### src/rtl/mod_cache_arbiter_if.sv
// mod_cache_arbiter_if
// Bundles requester A, requester B and cache-side signals of the cache arbiter.
// slave : arbiter view (receives requests, drives the cache).
// master: environment view (requesters plus the cache RAM).
interface mod_cache_arbiter_if;
   logic        a_req;
   logic        a_we;
   logic [15:0] a_addr;
   logic [15:0] a_wdata;
   logic        a_ack;
   logic        a_err;
   logic [15:0] a_rdata;

   logic        b_req;
   logic        b_we;
   logic [15:0] b_addr;
   logic [15:0] b_wdata;
   logic        b_ack;
   logic        b_err;
   logic [15:0] b_rdata;

   logic [15:0] cache_addr;
   logic [15:0] cache_dataIn;
   logic        cache_WE;
   logic [15:0] cache_dataOut;
   logic        busy;

   modport slave (
      input  a_req, a_we, a_addr, a_wdata,
      output a_ack, a_err, a_rdata,
      input  b_req, b_we, b_addr, b_wdata,
      output b_ack, b_err, b_rdata,
      output cache_addr, cache_dataIn, cache_WE,
      input  cache_dataOut,
      output busy
   );

   modport master (
      output a_req, a_we, a_addr, a_wdata,
      input  a_ack, a_err, a_rdata,
      output b_req, b_we, b_addr, b_wdata,
      input  b_ack, b_err, b_rdata,
      input  cache_addr, cache_dataIn, cache_WE,
      output cache_dataOut,
      input  busy
   );
endinterface

### src/rtl/mod_cache_arbiter.sv
// mod_cache_arbiter
// Shares a single-port 16-bit cache RAM between requesters A and B.
// Each access takes one IDLE (arbitration) cycle and one ACCESS cycle; the
// winner gets a one-cycle ack (plus err for out-of-range addresses).
// Optional build macro: CACHE_ARB_FIXED_PRIO_EN -- when defined, A always wins
// ties (round-robin disabled); otherwise ties alternate via last_grant.
module mod_cache_arbiter #(
   parameter int ADDR_WIDTH = 15
) (
   input  logic                 clk,
   input  logic                 rst,
   mod_cache_arbiter_if.slave   bus
);

   typedef enum logic {
      IDLE   = 1'b0,
      ACCESS = 1'b1
   } state_t;

   localparam logic GRANT_A = 1'b0;
   localparam logic GRANT_B = 1'b1;

   state_t      state_r;
   logic        last_grant_r;
   logic        winner_r;
   logic        valid_r;
   logic        read_r;
   logic        cache_we_r;
   logic [15:0] cache_addr_r;
   logic [15:0] cache_din_r;
   logic        a_ack_r;
   logic        b_ack_r;
   logic        a_err_r;
   logic        b_err_r;
   logic [15:0] a_rdata_r;
   logic [15:0] b_rdata_r;
   logic        busy_r;

   logic        a_elig_s;
   logic        b_elig_s;
   logic        grant_s;
   logic        pick_b_s;
   logic        sel_we_s;
   logic [15:0] sel_addr_s;
   logic [15:0] sel_wdata_s;

   // Address is valid only when every bit above the implemented range is zero.
   function automatic logic addr_in_range(input logic [15:0] addr);
      return ((addr >> ADDR_WIDTH) == 16'd0);
   endfunction

   // Eligibility, tie-break and request mux for the next grant.
   always_comb begin
      // A requester whose ack is high this cycle is still dropping req.
      a_elig_s = bus.a_req & ~a_ack_r;
      b_elig_s = bus.b_req & ~b_ack_r;
      grant_s  = a_elig_s | b_elig_s;
`ifdef CACHE_ARB_FIXED_PRIO_EN
      pick_b_s = b_elig_s & ~a_elig_s;
`else
      if (a_elig_s && b_elig_s) begin
         pick_b_s = (last_grant_r == GRANT_A);
      end else begin
         pick_b_s = b_elig_s;
      end
`endif
      if (pick_b_s) begin
         sel_we_s    = bus.b_we;
         sel_addr_s  = bus.b_addr;
         sel_wdata_s = bus.b_wdata;
      end else begin
         sel_we_s    = bus.a_we;
         sel_addr_s  = bus.a_addr;
         sel_wdata_s = bus.a_wdata;
      end
   end

   // Arbitration FSM: latch the winner in IDLE, complete and ack in ACCESS.
   always_ff @(posedge clk) begin
      if (rst) begin
         state_r      <= IDLE;
         last_grant_r <= GRANT_B;
         winner_r     <= GRANT_A;
         valid_r      <= 1'b0;
         read_r       <= 1'b0;
         cache_we_r   <= 1'b0;
         cache_addr_r <= 16'h0000;
         cache_din_r  <= 16'h0000;
         a_ack_r      <= 1'b0;
         b_ack_r      <= 1'b0;
         a_err_r      <= 1'b0;
         b_err_r      <= 1'b0;
         a_rdata_r    <= 16'h0000;
         b_rdata_r    <= 16'h0000;
         busy_r       <= 1'b0;
      end else begin
         case (state_r)
            IDLE: begin
               a_ack_r <= 1'b0;
               b_ack_r <= 1'b0;
               a_err_r <= 1'b0;
               b_err_r <= 1'b0;
               if (grant_s) begin
                  winner_r     <= pick_b_s;
                  valid_r      <= addr_in_range(sel_addr_s);
                  read_r       <= ~sel_we_s;
                  cache_we_r   <= sel_we_s & addr_in_range(sel_addr_s);
                  cache_addr_r <= sel_addr_s;
                  cache_din_r  <= sel_wdata_s;
                  busy_r       <= 1'b1;
                  state_r      <= ACCESS;
               end else begin
                  state_r <= IDLE;
               end
            end
            ACCESS: begin
               if (winner_r == GRANT_A) begin
                  a_ack_r <= 1'b1;
                  a_err_r <= ~valid_r;
                  if (!valid_r) begin
                     a_rdata_r <= 16'h0000;
                  end else if (read_r) begin
                     a_rdata_r <= bus.cache_dataOut;
                  end else begin
                     a_rdata_r <= a_rdata_r;
                  end
               end else begin
                  b_ack_r <= 1'b1;
                  b_err_r <= ~valid_r;
                  if (!valid_r) begin
                     b_rdata_r <= 16'h0000;
                  end else if (read_r) begin
                     b_rdata_r <= bus.cache_dataOut;
                  end else begin
                     b_rdata_r <= b_rdata_r;
                  end
               end
               last_grant_r <= winner_r;
               cache_we_r   <= 1'b0;
               busy_r       <= 1'b0;
               state_r      <= IDLE;
            end
            default: begin
               cache_we_r <= 1'b0;
               busy_r     <= 1'b0;
               state_r    <= IDLE;
            end
         endcase
      end
   end

   // A reset arriving mid-access must never let the write commit.
   assign bus.cache_WE     = cache_we_r & ~rst;
   assign bus.cache_addr   = cache_addr_r;
   assign bus.cache_dataIn = cache_din_r;
   assign bus.a_ack        = a_ack_r;
   assign bus.b_ack        = b_ack_r;
   assign bus.a_err        = a_err_r;
   assign bus.b_err        = b_err_r;
   assign bus.a_rdata      = a_rdata_r;
   assign bus.b_rdata      = b_rdata_r;
   assign bus.busy         = busy_r;

endmodule

### src/flat_wrapper.sv
// flat-port wrapper written by rule: the top's interface ports become plain ports
module mod_cache_arbiter_flat 
#(
   parameter int ADDR_WIDTH = 15
)
  (clk, rst, bus_a_req, bus_a_we, bus_a_addr, bus_a_wdata, bus_a_ack, bus_a_err, bus_a_rdata, bus_b_req, bus_b_we, bus_b_addr, bus_b_wdata, bus_b_ack, bus_b_err, bus_b_rdata, bus_cache_addr, bus_cache_dataIn, bus_cache_WE, bus_cache_dataOut, bus_busy);
  mod_cache_arbiter_if bus_i ();
  input  logic clk;
  input  logic rst;
  input wire logic [$bits(bus_i.a_req)-1:0] bus_a_req;
  input wire logic [$bits(bus_i.a_we)-1:0] bus_a_we;
  input wire logic [$bits(bus_i.a_addr)-1:0] bus_a_addr;
  input wire logic [$bits(bus_i.a_wdata)-1:0] bus_a_wdata;
  output wire logic [$bits(bus_i.a_ack)-1:0] bus_a_ack;
  output wire logic [$bits(bus_i.a_err)-1:0] bus_a_err;
  output wire logic [$bits(bus_i.a_rdata)-1:0] bus_a_rdata;
  input wire logic [$bits(bus_i.b_req)-1:0] bus_b_req;
  input wire logic [$bits(bus_i.b_we)-1:0] bus_b_we;
  input wire logic [$bits(bus_i.b_addr)-1:0] bus_b_addr;
  input wire logic [$bits(bus_i.b_wdata)-1:0] bus_b_wdata;
  output wire logic [$bits(bus_i.b_ack)-1:0] bus_b_ack;
  output wire logic [$bits(bus_i.b_err)-1:0] bus_b_err;
  output wire logic [$bits(bus_i.b_rdata)-1:0] bus_b_rdata;
  output wire logic [$bits(bus_i.cache_addr)-1:0] bus_cache_addr;
  output wire logic [$bits(bus_i.cache_dataIn)-1:0] bus_cache_dataIn;
  output wire logic [$bits(bus_i.cache_WE)-1:0] bus_cache_WE;
  input wire logic [$bits(bus_i.cache_dataOut)-1:0] bus_cache_dataOut;
  output wire logic [$bits(bus_i.busy)-1:0] bus_busy;
  assign bus_i.a_req = bus_a_req;
  assign bus_i.a_we = bus_a_we;
  assign bus_i.a_addr = bus_a_addr;
  assign bus_i.a_wdata = bus_a_wdata;
  assign bus_a_ack = bus_i.a_ack;
  assign bus_a_err = bus_i.a_err;
  assign bus_a_rdata = bus_i.a_rdata;
  assign bus_i.b_req = bus_b_req;
  assign bus_i.b_we = bus_b_we;
  assign bus_i.b_addr = bus_b_addr;
  assign bus_i.b_wdata = bus_b_wdata;
  assign bus_b_ack = bus_i.b_ack;
  assign bus_b_err = bus_i.b_err;
  assign bus_b_rdata = bus_i.b_rdata;
  assign bus_cache_addr = bus_i.cache_addr;
  assign bus_cache_dataIn = bus_i.cache_dataIn;
  assign bus_cache_WE = bus_i.cache_WE;
  assign bus_i.cache_dataOut = bus_cache_dataOut;
  assign bus_busy = bus_i.busy;
  mod_cache_arbiter #(.ADDR_WIDTH(ADDR_WIDTH)) u_core (.clk(clk), .rst(rst), .bus(bus_i));
endmodule
### config.mk
export PLATFORM = ihp-sg13g2
export DESIGN_NAME = mod_cache_arbiter_flat
export DESIGN_NICKNAME = d
export VERILOG_FILES = /design/src/rtl/mod_cache_arbiter_if.sv /design/src/rtl/mod_cache_arbiter.sv /design/src/flat_wrapper.sv
export SDC_FILE = /design/constraint.sdc
export NUM_CORES = 1
export LEC_CHECK = 0
export CAP_MARGIN = 20
export CORE_MARGIN = 20
export CORE_UTILIZATION = 59
export DETAILED_ROUTE_END_ITERATION = 8
export DONT_BUFFER_PORTS = 1
export PLACE_DENSITY = 0.81
export SLEW_MARGIN = 25
export SYNTH_ARGS = -nofsm -noshare
export SYNTH_HDL_FRONTEND = slang
export SYNTH_SLANG_ARGS = --single-unit
export TNS_END_PERCENT = 20
### constraint.sdc
create_clock -name clk -period 1.25 [get_ports clk]
set_input_delay 0.25 -clock clk [delete_from_list [all_inputs] [get_ports clk]]
set_output_delay 0.25 -clock clk [all_outputs]
set_load 0.05 [all_outputs]
==> flow_summary.html <==
<table>
<tr><th>Metric</th><th>Value</th></tr>
<tr><th colspan="2">Outcome</th></tr>
<tr><td>Run status</td><td>complete, but fails checks</td></tr>
<tr><td>Failing checks</td><td>negative hold slack, max-fanout violations</td></tr>
<tr><th colspan="2">Worst setup path</th></tr>
<tr><td>Peak fanout along the critical path</td><td>7</td></tr>
<tr><td>Startpoint types</td><td>flip-flop</td></tr>
<tr><td>Critical path data required time</td><td>around 1.4 ns</td></tr>
<tr><td>Most common cell on crit path</td><td>sg13g2_buf_1</td></tr>
<tr><td>Largest incremental delay on the critical path</td><td>0.18 ns</td></tr>
<tr><td>Cell Chain, Critical Path</td><td>buf_1 -&gt; nor2b_2 -&gt; and2_1 -&gt; buf_8 -&gt; buf_1 -&gt; a21oi_1 -&gt; a221oi_1</td></tr>
<tr><td>Crit Reg-Reg Startpoint</td><td>u_core.bus.b_ack</td></tr>
<tr><td>Critical path origin</td><td>u_core.bus.b_ack</td></tr>
<tr><td>CP max-delay cell</td><td>sg13g2_dfrbpq_1</td></tr>
<tr><td>Worst Path Class, Setup</td><td>flip-flop to flip-flop</td></tr>
<tr><td>Endpoint arrival time on the critical path</td><td>about 1.3 ns</td></tr>
<tr><td>Type of destination of the critical path</td><td>flip-flop</td></tr>
<tr><th colspan="2">STA</th></tr>
<tr><td>Final hold viol count</td><td>30</td></tr>
<tr><td>Post-route minimum period</td><td>1.14 ns</td></tr>
<tr><td>Maximum frequency from static timing analysis</td><td>between 800 and 900 MHz</td></tr>
<tr><td>Setup repair after global routing missed its margin</td><td>false</td></tr>
<tr><td>Setup-violating endpoint count in the final report</td><td>0</td></tr>
<tr><td>Pins over their fanout limit</td><td>1</td></tr>
<tr><td>Transition at the pin with the smallest max-transition slack</td><td>0.323 ns</td></tr>
<tr><td>Final Max Slew Viols</td><td>0</td></tr>
<tr><td>Headroom to the max-slew limit</td><td>~87%</td></tr>
<tr><td>Setup_tns</td><td>0 ns</td></tr>
<tr><td>Final cycle utilization of the critical path</td><td>roughly nine tenths</td></tr>
<tr><td>Hold_ws</td><td>-0.0119 ns</td></tr>
<tr><td>Final worst clock skew</td><td>roughly 0.0027 ns</td></tr>
<tr><th colspan="2">Detailed routing</th></tr>
<tr><td>Number of routed nets with antenna violations</td><td>0</td></tr>
<tr><td>Number of iterations in the first detailed-routing pass</td><td>4</td></tr>
<tr><td>Violation count after the first detailed-route iteration</td><td>between 200 and 250</td></tr>
<tr><td>Total Metal3 wirelength after detailed routing</td><td>about 6200 microns</td></tr>
<tr><td>DRT Wirelength</td><td>14000 microns</td></tr>
<tr><td>Metal4 wire len</td><td>290 microns</td></tr>
<tr><td>Total DRC errors in the routed layout</td><td>0</td></tr>
<tr><td>Via count</td><td>just under 3000</td></tr>
<tr><td>Routed length per placed instance</td><td>between 20 and 30 microns</td></tr>
<tr><td>Ratio of routed vias to standard cells</td><td>slightly below 6</td></tr>
<tr><td>WL Metal2</td><td>roughly 7500 microns</td></tr>
<tr><th colspan="2">Hold path</th></tr>
<tr><td>Startpoint of the most critical hold path</td><td>rst</td></tr>
<tr><td>Tightest Hold Check Type</td><td>input pin to flip-flop</td></tr>
<tr><th colspan="2">Layout</th></tr>
<tr><td>Diode insertion count for antenna repair</td><td>0</td></tr>
<tr><td>Share of final-layout standard cells stronger than drive strength 1</td><td>~7.2%</td></tr>
<tr><td>Finished Cell Area</td><td>roughly 7600 sq um</td></tr>
<tr><td>Synth-to-layout area growth</td><td>13.7%</td></tr>
<tr><td>Count of nets after finishing</td><td>580</td></tr>
<tr><td>Register area</td><td>3670 sq um</td></tr>
<tr><td>Area of the multi-input gates</td><td>around 2200 sq um</td></tr>
<tr><td>Filler cell count in the final layout</td><td>489</td></tr>
<tr><th colspan="2">Floorplanning</th></tr>
<tr><td>Standard-cell row count</td><td>27</td></tr>
<tr><td>Horiz. Die Dim</td><td>146 microns</td></tr>
<tr><td>Core area</td><td>between 10000 and 15000 sq um</td></tr>
<tr><td>Boundary Pins</td><td>roughly 160</td></tr>
<tr><td>Initial standard-cell utilization of the core</td><td>61.5%</td></tr>
<tr><td>Die area</td><td>between 20000 and 25000 sq um</td></tr>
<tr><td>Die extent in y</td><td>approximately 150 microns</td></tr>
<tr><td>N_taps</td><td>0</td></tr>
<tr><th colspan="2">Clocking</th></tr>
<tr><td>Clock Tree Buf Depth</td><td>2</td></tr>
<tr><td>Count of clock tree sinks</td><td>75</td></tr>
<tr><td>Insertion delay to the later sink of the worst-skew pair</td><td>roughly 0.33 ns</td></tr>
<tr><td>CTS clock-pin slew for the worst setup and hold paths</td><td>approximately 0.030 ns</td></tr>
<tr><td>Number of H-tree levels</td><td>4</td></tr>
<tr><td>CTS Root Buffer Type</td><td>sg13g2_buf_4</td></tr>
<tr><td>Number of buffers inserted during clock tree synthesis</td><td>17</td></tr>
<tr><td>TritonCTS clock tree</td><td>built</td></tr>
<tr><th colspan="2">Placed design</th></tr>
<tr><td>Weighted congestion reported at the end of routability-driven placement</td><td>0.564</td></tr>
<tr><td>Cell Area, Placed</td><td>between 7000 and 8000 sq um</td></tr>
<tr><td>Total half-perimeter wirelength after legalization and detailed placement</td><td>11000 microns</td></tr>
<tr><td>Quantity of I/O buffers inserted on ports</td><td>0</td></tr>
<tr><th colspan="2">Synthesis</th></tr>
<tr><td>Ranking of synthesized cells by area</td><td>sg13g2_dfrbpq_1 (55%), sg13g2_a21oi_1 (9.4%), sg13g2_a221oi_1 (7.2%)</td></tr>
<tr><td>Leading post-synthesis cells by instance count</td><td>sg13g2_dfrbpq_1 (75), sg13g2_a21oi_1 (69), sg13g2_nand2_1 (66)</td></tr>
<tr><td>Mux contribution to synthesized area</td><td>0.545%</td></tr>
<tr><td>Dominant synthesized flop cell</td><td>sg13g2_dfrbpq_1</td></tr>
<tr><td>Post-synthesis register bit count</td><td>75</td></tr>
<tr><td>Most frequent cell after synthesis</td><td>sg13g2_dfrbpq_1</td></tr>
<tr><td>Avg Inst Size Synth</td><td>between 15 and 20 sq um</td></tr>
<tr><td>Post-Syn Area</td><td>around 6700 sq um</td></tr>
<tr><td>Top cell type's share of synthesized area</td><td>~55%</td></tr>
<tr><td>Part of the Yosys area used for sequential elements</td><td>55.1%</td></tr>
<tr><td>Most area-hungry cell type in the Yosys netlist</td><td>sg13g2_dfrbpq_1</td></tr>
<tr><td>Compound-cell area share of the yosys netlist</td><td>~17%</td></tr>
<tr><td>Basic-gate share of the synthesized area counting and, or, nand and nor cells</td><td>between 15 and 20%</td></tr>
<tr><td>XOR/XNOR Fraction of Synth Area</td><td>0%</td></tr>
<tr><td>Count of different cell masters after synthesis</td><td>28</td></tr>
<tr><td>Yosys warning total</td><td>1</td></tr>
<tr><td>Largest family of logic cells by synthesized area</td><td>compound AO/OA/AOI/OAI gates</td></tr>
<tr><td>Post-Syn Instances</td><td>384</td></tr>
<tr><th colspan="2">Global route</th></tr>
<tr><td>Wire length of the first global-routing pass</td><td>between 20000 and 25000 microns</td></tr>
<tr><td>Vias in the first global route</td><td>between 2000 and 3000</td></tr>
<tr><td>Overall global routing resource usage</td><td>under 10%</td></tr>
<tr><td>Grt total ovfl</td><td>0</td></tr>
<tr><td>Number of antenna violations at the first check in global routing</td><td>0</td></tr>
<tr><td>Largest net degree at the start of global routing</td><td>54</td></tr>
<tr><th colspan="2">Power and ir drop</th></tr>
<tr><td>Power per cell area</td><td>roughly 750 nW/um^2</td></tr>
<tr><td>Post-route total power</td><td>around 5700 uW</td></tr>
<tr><td>Maximum ir drop on the vdd rail</td><td>approximately 8.3 mV</td></tr>
<tr><td>Leakage component of the power</td><td>around 0.24 uW</td></tr>
<tr><th colspan="2">Job</th></tr>
<tr><td># Max-Cap Violations</td><td>0</td></tr>
</table>
[critical path: cells and delay by family, from the launching register on]
kind | cells | cell delay [ns]
buf+inv | 3 | 0.35
compound gates | 2 | 0.24
simple gates | 2 | 0.23
flops | 1 | 0.18
[power by group]
group / total (uW) / internal (uW) / switching, uW
registers: 3700 / 3420 / 275
logic: 425 / 168 / 257
clock network: 1590 / 975 / 615
total: 5710 / 4570 / 1150
[worst paths after layout]
check             cells past startpoint                     endpoint  slack, ns
setup / recovery                      7    u_core.bus.cache_addr[10]       0.11
hold reg to reg                       2                u_core.read_r       0.30
setup reg to reg                      7    u_core.bus.cache_addr[10]       0.11
hold / removal                        1  u_core.bus.cache_dataIn[13]      -0.01
[layout make-up]
class | count | area share, %
Inverter | 37 | 2.66
Multi-Input combinational cell | 234 | 29.4
Sequential cell | 75 | 48.5
Timing Repair Buffer | 54 | 6.71
Tie cell | 75 | 7.19
Clock buffer | 17 | 5.17
Clock inverter | 5 | 0.359
[flip-flops by register name, summed over array words and instances (netlist names)]
signal                   flops
u_core.bus.a_ack             1
u_core.bus.a_err             1
u_core.bus.a_rdata          16
u_core.bus.b_ack             1
u_core.bus.b_err             1
u_core.bus.b_rdata          16
u_core.bus.busy              1
u_core.bus.cache_addr       16
u_core.bus.cache_dataIn     16
u_core.cache_we_r            1
u_core.last_grant_r          1
u_core.read_r                1
u_core.state_r               1
u_core.valid_r               1
u_core.winner_r              1
[routing by layer]
| metal | track usage, % | vias to the layer above | part of all wire, % |
|---|---|---|---|
| Metal4 | 0.280 | 0 | 2.1 |
| Metal3 | 13.7 | 55 | 44 |
| Metal5 | 0 | - | 0 |
| Metal2 | 22.9 | 1317 | 53 |
| Metal1 | - | 1528 | - |
[cells by family after synthesis]
logic type	Yosys count
other	1
AND/OR/NAND/NOR	124
flip-flops	75
AO/OA/AOI/OAI	108
multiplexers	2
buffers and inverters	74
[through the flow]
| step | hold slack, ns | util, % | setup slack, ns | std cells |
|---|---|---|---|---|
| final | -0.0119 | 70.0 | 0.113 | 497 |
| after global placement | 0.286 | 65.1 | 0.149 | 465 |
| after CTS | 0.00759 | 69.1 | 0.0807 | 488 |
| after detailed placement | 0.288 | 65.1 | 0.0774 | 465 |
| after floorplan | 0.273 | - | 0.151 | 458 |
| after global routing | 0.00455 | 70.0 | 0.0293 | 497 |
[cell usage in the layout (no fill, tap or decap), drive strengths merged]
| cell | instances |
|---|---|
| or2 | 1 |
| a22oi | 1 |
| nor2b | 3 |
| nor3 | 1 |
| dlygate4sd3 | 3 |
| a21oi | 69 |
| and2 | 1 |
| o21ai | 4 |
| nand3b | 3 |
| a21o | 1 |
| nor2 | 6 |
| mux2 | 2 |
| tiehi | 75 |
| nand2 | 67 |
| a221oi | 33 |
| nand3 | 34 |
| nand2b | 5 |
| dfrbpq | 75 |
| and3 | 2 |
| nor4 | 1 |
| buf | 68 |
| inv | 42 |
[repair_timing]
| item | in CTS | in global routing |
|---|---|---|
| hold buffers | 1 | 2 |
| hold endpoints to repair | 21 | 2 |
| setup buffers | 0 | 3 |
| gates resized for setup | 0 | 2 |
| setup endpoints to repair | 0 | 9 |
Note: power is estimated with default switching activity, not from simulation.
